<file path="src/rtl/sid_bus_pkg.sv">
// Shared types and constants for the SID bus bridge: parser states, FIFO entry
// layout and byte-format constants.
package sid_bus_pkg;

    localparam int HDR_FLAG_BIT = 7;
    localparam int SID_ADDR_W   = 5;
    localparam int SID_DATA_W   = 8;
    localparam int ENTRY_W      = SID_ADDR_W + SID_DATA_W;

    typedef enum logic [0:0] {
        IDLE = 1'b0,
        HDR  = 1'b1
    } parse_state_t;

    typedef struct packed {
        logic [SID_ADDR_W-1:0] addr;
        logic [SID_DATA_W-1:0] data;
    } fifo_entry_t;

endpackage

</file>
<file path="src/rtl/sid_bus_fifo.sv">
// Synchronous FIFO holding decoded SID writes. A push into a full FIFO is only
// accepted when a pop happens in the same cycle; pointers wrap modulo DEPTH.
module sid_bus_fifo
    import sid_bus_pkg::*;
#(
    parameter int DEPTH = 16
) (
    input  logic                     CLK,
    input  logic                     RST,
    input  logic                     push,
    input  logic [ENTRY_W-1:0]       push_data,
    input  logic                     pop,
    output logic [ENTRY_W-1:0]       pop_data,
    output logic [$clog2(DEPTH):0]   level
);

    localparam int AW = $clog2(DEPTH);
    localparam logic [AW:0] FULL_LVL = (AW+1)'(DEPTH);

    logic [ENTRY_W-1:0] mem [DEPTH];
    logic [AW-1:0]      wr_ptr;
    logic [AW-1:0]      rd_ptr;
    logic [AW:0]        level_q;
    logic               full;
    logic               empty;
    logic               push_ok;
    logic               pop_ok;

    always_comb begin
        empty   = (level_q == '0);
        full    = (level_q == FULL_LVL);
        pop_ok  = pop & ~empty;
        push_ok = push & (~full | pop_ok);
    end

    always_ff @(posedge CLK) begin
        if (push_ok) begin
            mem[wr_ptr] <= push_data;
        end
    end

    always_ff @(posedge CLK) begin
        if (RST) begin
            wr_ptr  <= '0;
            rd_ptr  <= '0;
            level_q <= '0;
        end else begin
            if (push_ok) begin
                wr_ptr <= wr_ptr + 1'b1;
            end
            if (pop_ok) begin
                rd_ptr <= rd_ptr + 1'b1;
            end
            case ({push_ok, pop_ok})
                2'b10:   level_q <= level_q + 1'b1;
                2'b01:   level_q <= level_q - 1'b1;
                default: level_q <= level_q;
            endcase
        end
    end

    assign pop_data = mem[rd_ptr];
    assign level    = level_q;

endmodule

</file>
<file path="src/rtl/sid_bus_bridge.sv">
// SPI-byte to SID register-write bridge: pairs header/data bytes, queues them and
// drains one write per SID clock enable. Status ports exist with SID_BRIDGE_STATUS_EN.
module sid_bus_bridge
    import sid_bus_pkg::*;
#(
    parameter int DEPTH = 16
) (
    input  logic                     CLK,
    input  logic                     RST,
    input  logic [7:0]               RX_DATA,
    input  logic                     RX_VALID,
    input  logic                     CLKEN,
    output logic                     WR,
    output logic [4:0]               ADDR,
    output logic [7:0]               DATAW,
    output logic [$clog2(DEPTH):0]   LEVEL
`ifdef SID_BRIDGE_STATUS_EN
    ,
    output logic                     OVERFLOW,
    output logic                     PROTO_ERR,
    output logic [7:0]               ERR_COUNT,
    input  logic                     CLR_ERR
`endif
);

    localparam int LW = $clog2(DEPTH) + 1;

    parse_state_t          state_p0;
    logic [SID_ADDR_W-1:0] addr_p0;
    logic [1:0]            hi_p0;
    logic                  is_hdr;
    logic                  push_req;
    logic                  pop_en;
    fifo_entry_t           push_word;
    fifo_entry_t           pop_word;
    logic [LW-1:0]         fifo_level;
    logic                  wr_p1;
    logic [SID_ADDR_W-1:0] addr_p1;
    logic [SID_DATA_W-1:0] dataw_p1;

    // Stage 0: byte parser
    always_comb begin
        is_hdr         = RX_DATA[HDR_FLAG_BIT];
        push_req       = RX_VALID & ~is_hdr & (state_p0 == HDR) & ~RST;
        pop_en         = CLKEN & (fifo_level != '0) & ~RST;
        push_word.addr = addr_p0;
        push_word.data = {hi_p0, RX_DATA[5:0]};
    end

    always_ff @(posedge CLK) begin
        if (RST) begin
            state_p0 <= IDLE;
        end else if (RX_VALID) begin
            state_p0 <= is_hdr ? HDR : IDLE;
        end
    end

    // A header always overwrites the latch, so a repeated header replaces the pending one.
    always_ff @(posedge CLK) begin
        if (RX_VALID && is_hdr) begin
            addr_p0 <= RX_DATA[6:2];
            hi_p0   <= RX_DATA[1:0];
        end
    end

    sid_bus_fifo #(
        .DEPTH (DEPTH)
    ) u_fifo (
        .CLK       (CLK),
        .RST       (RST),
        .push      (push_req),
        .push_data (push_word),
        .pop       (pop_en),
        .pop_data  (pop_word),
        .level     (fifo_level)
    );

    // Stage 1: SID write register, loaded on the pop cycle and held between writes
    always_ff @(posedge CLK) begin
        if (RST) begin
            wr_p1    <= 1'b0;
            addr_p1  <= '0;
            dataw_p1 <= '0;
        end else begin
            wr_p1 <= pop_en;
            if (pop_en) begin
                addr_p1  <= pop_word.addr;
                dataw_p1 <= pop_word.data;
            end
        end
    end

    assign WR    = wr_p1;
    assign ADDR  = addr_p1;
    assign DATAW = dataw_p1;
    assign LEVEL = fifo_level;

`ifdef SID_BRIDGE_STATUS_EN
    localparam logic [LW-1:0] FULL_LVL = LW'(DEPTH);

    logic       proto_evt;
    logic       ovf_evt;
    logic       any_evt;
    logic       overflow_q;
    logic       proto_q;
    logic [7:0] err_cnt_q;

    function automatic logic [7:0] sat_inc8(input logic [7:0] v);
        return (v == 8'hFF) ? v : v + 8'd1;
    endfunction

    always_comb begin
        proto_evt = RX_VALID & ~RST &
                    (((state_p0 == IDLE) & ~is_hdr) | ((state_p0 == HDR) & is_hdr));
        ovf_evt   = push_req & (fifo_level == FULL_LVL) & ~pop_en;
        any_evt   = proto_evt | ovf_evt;
    end

    // A new error wins over a same-cycle clear.
    always_ff @(posedge CLK) begin
        if (RST) begin
            overflow_q <= 1'b0;
            proto_q    <= 1'b0;
            err_cnt_q  <= '0;
        end else begin
            overflow_q <= (overflow_q & ~CLR_ERR) | ovf_evt;
            proto_q    <= (proto_q & ~CLR_ERR) | proto_evt;
            if (any_evt) begin
                err_cnt_q <= CLR_ERR ? 8'd1 : sat_inc8(err_cnt_q);
            end else if (CLR_ERR) begin
                err_cnt_q <= '0;
            end
        end
    end

    assign OVERFLOW  = overflow_q;
    assign PROTO_ERR = proto_q;
    assign ERR_COUNT = err_cnt_q;
`endif

endmodule

</file>
<file path="config.mk">
export PLATFORM = ihp-sg13g2
export DESIGN_NAME = sid_bus_bridge
export DESIGN_NICKNAME = d
export VERILOG_FILES = /design/src/rtl/sid_bus_pkg.sv /design/src/rtl/sid_bus_fifo.sv /design/src/rtl/sid_bus_bridge.sv
export SDC_FILE = /design/constraint.sdc
export NUM_CORES = 1
export LEC_CHECK = 0
export ABC_AREA = 0
export BUFFER_PORTS_ARGS = -buffer_cell sg13g2_buf_4
export CAP_MARGIN = 40
export CORE_MARGIN = 24
export CORE_UTILIZATION = 55
export CTS_CLUSTER_SIZE = 6
export DETAILED_ROUTE_END_ITERATION = 12
export PLACE_DENSITY = 0.78
export SETUP_SLACK_MARGIN = 0.05
export SLEW_MARGIN = 25
export SYNTH_ARGS = -nofsm -noshare
export SYNTH_HDL_FRONTEND = slang
export SYNTH_SLANG_ARGS = --single-unit
</file>
<file path="constraint.sdc">
create_clock -name CLK -period 1.36 [get_ports CLK]
set_input_delay 0.136 -clock CLK [delete_from_list [all_inputs] [get_ports CLK]]
set_output_delay 0.136 -clock CLK [all_outputs]
set_load 0.05 [all_outputs]
</file>
==> results of run 1 <==
==> through the flow <==
step | setup TNS [ns] | area [um^2]
finish | -0.00384 | 26300
global route | -5.41 | 26300
CTS | 0 | 25700
detailed placement | -0.932 | 23000
global placement | -0.765 | 23000
floorplan | -5.49 | 22700
==> sequential cells by signal, indices dropped and copies added (netlist names) <==
register	cells
u_fifo.mem	208
DATAW	8
ADDR	5
addr_p0	5
u_fifo.level	5
u_fifo.rd_ptr	4
u_fifo.wr_ptr	4
hi_p0	2
WR	1
state_p0	1
==> cell usage after synthesis (all sizes together) <==
library cell	n	area share, %
and3	2	0.12
nor2	15	0.52
dfrbpq	243	57
inv	3	0.078
a221oi	2	0.14
nand2	10	0.35
nand4	7	0.36
nor2b	8	0.36
mux2	229	20
nor3	2	0.087
a21o	1	0.061
nor4	1	0.10
nand3	14	0.61
a22oi	8	0.41
mux4	59	11
xnor2	3	0.21
nand3b	2	0.12
nand2b	17	0.79
and2	4	0.17
buf	91	6.7
o21ai	16	0.69
a21oi	4	0.17
and4	1	0.078
xor2	5	0.35
tiehi	1	0.035
or4	1	0.069
==> layout make-up <==
class,count,area [um^2]
multi-input cells,411,7640
flip-flops and latches,243,11900
tie cells,243,1760
repair buffers,173,2570
fillers,1379,10500
clock buffers,62,2440
inverters,3,16.3
==> layer usage <==
metal	track usage (%)	routed length, um
Metal5	0	0
Metal4	0.383	1040
Metal3	13.6	16400
Metal2	19.6	20100
==> critical path, stage by stage, from the launching register on <==
cell and delay [ns]:
dfrbpq_2 0.18, nor4_2 0.17, nand3_1 0.14, and2_2 0.17
buf_1 0.09, nand4_1 0.06, buf_2 0.11, buf_8 0.08
buf_16 0.08, mux2_1 0.15
==> cells by family (layout without fill, tap and decap cells) <==
logic type	Yosys count	count (layout)	synth area share [%]
buf+inv	94	238	6.81
xor+xnor	8	8	0.554
mux	288	288	30.6
compound gates	31	31	1.48
simple gates	84	84	3.74
other cells	1	243	0.0346
flops	243	243	56.8
==> repair_timing <==
action                     in CTS  in global routing
gates resized for setup        23                 63
setup buffers                   6                 15
setup endpoints to repair     197                213
pin swaps                       1                  7
hold endpoints to repair        1                  0
hold buffers                    1                  0
==> power groups by stage <==
stage	sequential (mW)	combinational (mW)	clock (mW)
floorplan	10.4	1.17	0
global route	10.2	2.00	8.35
global placement	10.2	1.77	0
CTS	10.2	1.80	8.08
detailed placement	10.2	1.78	0
finish	10.2	1.88	8.06
==> final timing paths <==
path | startpoint | endpoint | slack (ns)
setup / recovery | u_fifo.level[0]$_SDFFE_PP0P_ | u_fifo.mem[15][11]$_DFFE_PP_ | -0.002
hold reg to reg | DATAW[7]$_SDFFE_PP0P_ | DATAW[7]$_SDFFE_PP0P_ | 0.30
setup reg to reg | u_fifo.level[0]$_SDFFE_PP0P_ | u_fifo.mem[15][11]$_DFFE_PP_ | -0.002
hold / removal | RX_DATA[4] | u_fifo.mem[3][4]$_DFFE_PP_ | 0.04
==> results.md, run 1 <==
* Synthesized flop and latch total at 243
* Placer congestion estimate at 0.465
* Worst hold slack at 0.0376 ns
* Hold Path Stages at 2
* Via count at 6819
* Power Density at 763 mW/mm^2
* Peak VDD IR at 11.3 mV
* NumNets Final at 1137
* Total grt overflow at 0
* Global-route wire length before repair at 55.2 mm
* Clk pin slew, worst setup/hold paths at 0.03 ns
* YS warnings at 1
* Minimum clock period at 1.36 ns
* Tap cell count at 0
* CTS HTree Levels at 3
* Final core utilization at 71.5%
* I/O pin cnt at 31
* Die ar. at 0.0592 mm^2
* Initial antenna violation count at 0
* Post-route worst setup slack at -0.00237 ns
* Worst EP arrival at 1.56 ns
* Non-filler instance count after layout at 1135
* Comb pwr share at 9.3%
* RSZ-0062 raised after global routing: yes
* F_max at 0.734 GHz
* Final hold vios at 0
* Violated checks: setup timing
* Max FO, Critical Path at 7
* GR Util All Layers at 8.24%
* Max-Slew Margin vs Limit at 90.0%
* CP startpoint kind: flop
* Final ANT Viol Nets at 0
* Worst r2r path cells at 9
* WL per Instance at 33.1 um
* Die Ht at 243 um
* Area Growth Syn to Fin at 25.7%
* Row count at 50
* Hold WC Path Type: primary input to flop
* Clock Skew at 0.00441 ns
* Cts bufs inserted at 50
* Most common cell after layout, fill and taps aside: tiehi
* I/O Buffers at 30
* Clock tree buffer depth at 3
* Pin count of the biggest net entering global routing at 9
* Max Cap Violations at 0
* DR iter-0 viols at 374
* Die W at 243 um
* Post-Place Setup Slack at -0.0569 ns
* Worst slew pin tran at 0.250 ns
* Status: finished with violations
* Count of cell types in the netlist at 33
* Endpoint class of the critical path: flop
* Clock share of power at 40.1%
* DP Wirelength at 25.8 mm
* Critical path class: flop to flop
* Sequential share of the synthesized area at 56.8%
* DR pass1 iterations at 4
* Synth Cell Area at 0.0210 mm^2
* Vias in the first global route at 7347
* Worst skew pair latency at 0.31 ns
* Most frequent cells in the layout: tiehi (243), dfrbpq_1 (238), mux2_1 (225)
* P_int at 16.7 mW
* Drc violations at 0
* Core ar. at 0.0368 mm^2
* Drt total wl at 37.6 mm
* Final period utilization at 100%
* Initial core utilization at 56.9%
* CTS tree: built
* Synthesized area per cell at 28.0 um^2
* Leakage at 898 nW
* Share of cells above drive strength 1 at 16.8%
* CTS root buffer: buf_8
* Net switching power at 3.45 mW
* Final slew viol count at 0
* DP Cell Count at 1054
* ANT cells at 0
* Via density at 6.01
* Worst EP required at 1.55 ns
* Switching part of the total at 17.2%
* Sequential share of power at 50.6%
* Max-fanout violation count at 0
* Clock sink count at 243
* Pwr Total at 20.1 mW
* Endpoints failing setup at 2
* Post-Syn Instances at 749
(Power assumes the default switching activity.)
==> inputs of run 2 (changes only) <==
--- a/config.mk
+++ b/config.mk
@@ -9,10 +9,9 @@
 export BUFFER_PORTS_ARGS = -buffer_cell sg13g2_buf_4
 export CAP_MARGIN = 40
 export CORE_MARGIN = 24
-export CORE_UTILIZATION = 55
+export CORE_UTILIZATION = 40
 export CTS_CLUSTER_SIZE = 6
 export DETAILED_ROUTE_END_ITERATION = 12
-export PLACE_DENSITY = 0.78
 export SETUP_SLACK_MARGIN = 0.05
 export SLEW_MARGIN = 25
 export SYNTH_ARGS = -nofsm -noshare
==> run 2 against run 1 <==
The flow now finishes without violations. Non-clock buffer count decreased by 6. Wire length shrank 4.1%. Power is 0.22% lower. Highest routed layer unchanged.
==> results.md, run 2 (synthesis gave the netlist of run 1 again) <==
* Status: finished, final reports clean
* DR iter-0 viols at 265
* Row count at 59
* Peak VDD IR at 17.6 mV
* Most frequent cells in the layout: tiehi (243), dfrbpq_1 (239), mux2_1 (225)
* DP Wirelength at 25.9 mm
* Area Growth Syn to Fin at 25.3%
* Tap cell count at 0
* Fill count at 2619
* CP startpoint kind: flop
* Initial antenna violation count at 0
* Max Cap Violations at 0
* Share of cells above drive strength 1 at 16.2%
* Die ar. at 0.0767 mm^2
* WL per Instance at 31.9 um
* Most common cell after layout, fill and taps aside: tiehi
* CTS tree: built
* Clk pin slew, worst setup/hold paths at 0.03 ns
* ANT cells at 0
* Clock Skew at 0.00966 ns
* Critical path class: flop to flop
* Placer congestion estimate at 0.487
* GR Util All Layers at 6.18%
* Via count at 6440
* Cts bufs inserted at 50
* RSZ-0062 raised after global routing: yes
* Wire length on Metal2 at 18.6 mm
* Power Density at 764 mW/mm^2
* Clock sink count at 243
* Final period utilization at 99.2%
* Top delay family on crit path: simple AND/OR/NAND/NOR gates
* Core ar. at 0.0510 mm^2
* Largest stage delay on the critical path at 0.22 ns
* Die W at 277 um
* Post-Place Setup Slack at -0.0580 ns
* DR pass1 iterations at 4
* Minimum clock period at 1.35 ns
* Wire length on Metal4 at 322 um
* Die Ht at 277 um
* Initial core utilization at 41.1%
* Worst hold slack at 0.0438 ns
* Multi-input logic area at 0.00764 mm^2
* Total grt overflow at 0
* Worst EP required at 1.55 ns
* Leakage at 1760 nW
* Global-route wire length before repair at 53.9 mm
* Top reg by flops: u_fifo.mem
* Via density at 5.71
* Critical path cell sequence: nor2b_2 -> and2_2 -> and2_2 -> buf_8 -> nand3_1 -> buf_8 -> mux2_1
* I/O pin cnt at 31
* CTS HTree Levels at 3
* Max-fanout violation count at 0
* Drt total wl at 36.0 mm
* Worst skew pair latency at 0.32 ns
* NumNets Final at 1131
* Pin count of the biggest net entering global routing at 9
* Final slew viol count at 0
* Endpoints failing setup at 0
* CTS root buffer: buf_8
* Routed Metal3 length at 17.0 mm
* Final hold vios at 0
* Buf/Inv on CP at 2
* CP max-delay cell: nand3_1
* Final ANT Viol Nets at 0
* Drc violations at 0
* Largest register FFs at 208
* Reg area at 0.0119 mm^2
* Vias in the first global route at 7256
* Max-Slew Margin vs Limit at 89.3%
* Clock tree buffer depth at 3
* Hold WC Path Type: primary input to flop
* Post-route worst setup slack at 0.0113 ns
* Worst EP arrival at 1.54 ns
* Endpoint class of the critical path: flop
* F_max at 0.741 GHz
* I/O Buffers at 30
* Max FO, Critical Path at 8
* Worst slew pin tran at 0.267 ns
[run 2: cell count changes in the layout (fill, tap and decap cells not counted)]
cell,delta
dlygate4sd3_1,+1
buf_4,+4
buf_16,-2
buf_8,+2
buf_2,-11
dfrbpq_1,+1
buf_1,-1
dfrbpq_2,-1
[run 2: what timing repair did]
item                                    in CTS  in global routing
pin swaps                                    5                  4
hold endpoints to repair                     1                  1
hold buffers                                 1                  1
gates resized for setup                     23                 50
setup buffers                               12                 13
endpoints found under the setup margin     169                215
[run 2: final timing paths]
kind                              start                           to  slack [ns]  cells after the start
setup / recovery  state_p0$_SDFFE_PP0P_  u_fifo.mem[6][12]$_DFFE_PP_        0.01                      7
hold / removal               RX_DATA[4]   u_fifo.mem[9][4]$_DFFE_PP_        0.04                      2
setup reg to reg  state_p0$_SDFFE_PP0P_  u_fifo.mem[6][12]$_DFFE_PP_        0.01                      7
hold reg to reg   DATAW[4]$_SDFFE_PP0P_        DATAW[4]$_SDFFE_PP0P_        0.30                      2
[run 2: final cells by class]
class                           instances  share of cell area (%)
Sequential cell                       243                    45.3
Timing Repair Buffer                  167                    9.54
Clock buffer                           61                    9.27
Tie cell                              243                    6.71
Inverter                                3                  0.0622
Multi-Input combinational cell        411                    29.1
[run 2: through the flow]
step                setup TNS [ns]  std cells  total power, mW  util (%)  cell area [um^2]
floorplan                    -5.49        991             11.6         -             22700
global placement            -0.951       1046             12.0      45.1             23000
detailed placement           -1.49       1046             12.0      45.1             23000
CTS                              0       1118             20.1      50.4             25700
global route                 -3.83       1128             20.6      51.6             26300
finish                           0       1128             20.1      51.6             26300
[run 2: per-layer routing]
metal	vias to the layer above	part of all wire (%)	global-route usage (%)
Metal5	-	0	0
Metal4	0	0.89	0
Metal3	40	47	10.9
Metal2	2901	52	14.1
Metal1	3499	-	-
[run 2: where the power goes]
part	internal [mW]	total (mW)	switching, mW
clock network	5.65	8.10	2.45
logic	0.892	1.79	0.899
registers	10.1	10.2	0.116
==> inputs of run 3 (changes only) <==
--- a/config.mk
+++ b/config.mk
@@ -12,6 +12,7 @@
 export CORE_UTILIZATION = 40
 export CTS_CLUSTER_SIZE = 6
 export DETAILED_ROUTE_END_ITERATION = 12
+export MAX_ROUTING_LAYER = Metal4
 export SETUP_SLACK_MARGIN = 0.05
 export SLEW_MARGIN = 25
 export SYNTH_ARGS = -nofsm -noshare
==> run 3 against run 2 <==
Global-route usage grew 2.4 points. Critical endpoint is now u_fifo.mem[4][3]$_DFFE_PP_. Register-to-register slack gained 0.02 ns. Clock skew is essentially flat. Count of clock-buffer cells in the layout is the same. Largest power group unchanged.
==> results.md, run 3 (synthesis gave the netlist of run 1 again) <==
* Status: finished, final reports clean
* Drt total wl at 36.2 mm
* Pwr Total at 20.1 mW
* Wire length on Metal2 at 18.8 mm
* Vias in the first global route at 7285
* Top Layer Used: Metal4
* Final hold vios at 0
* Via count at 6468
* Most frequent CP cell: nand3_1
* Fill count at 2600
* Core ar. at 0.0510 mm^2
* Worst slew pin tran at 0.262 ns
* Largest stage delay on the critical path at 0.18 ns
* Initial antenna violation count at 0
* Final slew viol count at 0
* Worst EP required at 1.55 ns
* R2r setup slk at 0.03 ns
* Routed Metal3 length at 17.2 mm
* Tap cell count at 0
* Endpoint class of the critical path: flop
* Share of cells above drive strength 1 at 16.4%
* Most common cell after layout, fill and taps aside: tiehi
* Final period utilization at 97.9%
* DR pass1 iterations at 4
* Die Ht at 277 um
* Largest register FFs at 208
* Crit Reg-Reg Startpoint: u_fifo.level[3]$_SDFFE_PP0P_
* Top reg by flops: u_fifo.mem
* Power Density at 760 mW/mm^2
* Total grt overflow at 0
* Clock Skew at 0.00936 ns
* CTS tree: built
* Peak VDD IR at 17.7 mV
* WL per Instance at 32.0 um
* Global-route wire length before repair at 54.0 mm
* CP startpoint kind: flop
* Leakage at 1750 nW
* Critical Path End: u_fifo.mem[4][3]$_DFFE_PP_
* Die W at 277 um
* Clk pin slew, worst setup/hold paths at 0.03 ns
* Hold WC Path Type: primary input to flop
* Final TNS setup at 0 ns
* Worst r2r path cells at 8
* Most frequent cells in the layout: tiehi (243), dfrbpq_1 (239), mux2_1 (225)
* Minimum clock period at 1.33 ns
* Row count at 59
* Critical path class: flop to flop
* Clock tree buffer depth at 3
* GR Util All Layers at 8.53%
* DR iter-0 viols at 257
* Clock sink count at 243
* ANT cells at 0
* Die ar. at 0.0767 mm^2
* F_max at 0.751 GHz
* Max-fanout violation count at 0
* Final ANT Viol Nets at 0
* Worst R2R End: u_fifo.mem[4][3]$_DFFE_PP_
* Wire length on Metal4 at 190 um
* Max-Slew Margin vs Limit at 89.5%
* CP max-delay cell: dfrbpq_2
* I/O pin cnt at 31
* Via density at 5.72
* CTS HTree Levels at 3
* Drc violations at 0
* Cts bufs inserted at 50
* Worst EP arrival at 1.53 ns
* Max FO, Critical Path at 8
* Initial core utilization at 41.1%
* Pin count of the biggest net entering global routing at 9
* Max Cap Violations at 0
* Placer congestion estimate at 0.602
* Endpoints failing setup at 0
* Area Growth Syn to Fin at 25.9%
* DP Wirelength at 25.9 mm
* Critical path cell sequence: nor4_2 -> nand3_1 -> and2_2 -> buf_8 -> nand3_1 -> buf_4 -> buf_16 -> mux2_1
* RSZ-0062 raised after global routing: yes
* CTS root buffer: buf_8
* I/O Buffers at 30
* Worst setup startpoint: u_fifo.level[3]$_SDFFE_PP0P_
* NumNets Final at 1134
* Worst skew pair latency at 0.32 ns
[run 3: cell types whose count changed in the layout (fill, tap and decap cells not counted), sizes merged]
cell,before,now
buf,226,229
[run 3: report_power, final]
group | total [mW] | internal (mW) | switching (mW)
combinational | 1.79 | 0.892 | 0.895
sequential | 10.2 | 10.1 | 0.116
clock | 8.12 | 5.65 | 2.46
[run 3: worst max-delay path, delay by kind of cell (launching register included)]
kind / cells / cell delay (ns)
AND/OR/NAND/NOR: 4 / 0.54
buffers and inverters: 3 / 0.32
flip-flops: 1 / 0.18
multiplexers: 1 / 0.16
[run 3: worst min-delay path by stage]
stage | start | to | slack (ns) | cells after the start
6_report | RX_DATA[5] | u_fifo.mem[7][5]$_DFFE_PP_ | 0.04 | 2
5_1_grt | RX_DATA[5] | u_fifo.mem[7][5]$_DFFE_PP_ | 0.0007 | 2
4_1_cts | RX_VALID | state_p0$_SDFFE_PP0P_ | 0.005 | 3
3_5_place_dp | DATAW[3]$_SDFFE_PP0P_ | DATAW[3]$_SDFFE_PP0P_ | 0.30 | 2
3_3_place_gp | ADDR[3]$_SDFFE_PP0P_ | ADDR[3]$_SDFFE_PP0P_ | 0.29 | 2
2_1_floorplan | RX_DATA[6] | addr_p0[4]$_DFFE_PP_ | 0.27 | 1
[run 3: through the flow]
step                      std cells  setup slack, ns  util, %  hold slack, ns  cell area (um^2)
after floorplan                 991          -0.0586        -           0.267             22700
after global placement         1046          -0.0320     45.1           0.290             23000
after detailed placement       1046          -0.0580     45.1           0.298             23000
after CTS                      1118           0.0211     50.4         0.00467             25700
after global routing           1131          -0.0698     51.8        0.000730             26400
final                          1131           0.0279     51.8          0.0411             26400
[run 3: per-layer routing]
layer | track usage [%] | vias up
Metal3 | 10.9 | 48
Metal1 | - | 3502
Metal5 | - | -
Metal4 | 0 | 0
Metal2 | 14.1 | 2918
[run 3: layout make-up]
class                   instances  area [um^2]  area share [%]
repair buffers                170         2620            9.94
tie cells                     243         1760            6.68
multi-input cells             411         7640            29.0
inverters                       3         16.3          0.0619
flip-flops and latches        243        11900            45.1
clock buffers                  61         2430            9.23
[run 3: timing repair]
item	4_1_cts	5_1_grt
gates resized for setup	23	58
pin swaps	5	5
setup buffers	12	16
endpoints found under the hold margin	1	1
setup endpoints to repair	169	215
hold buffers	1	1
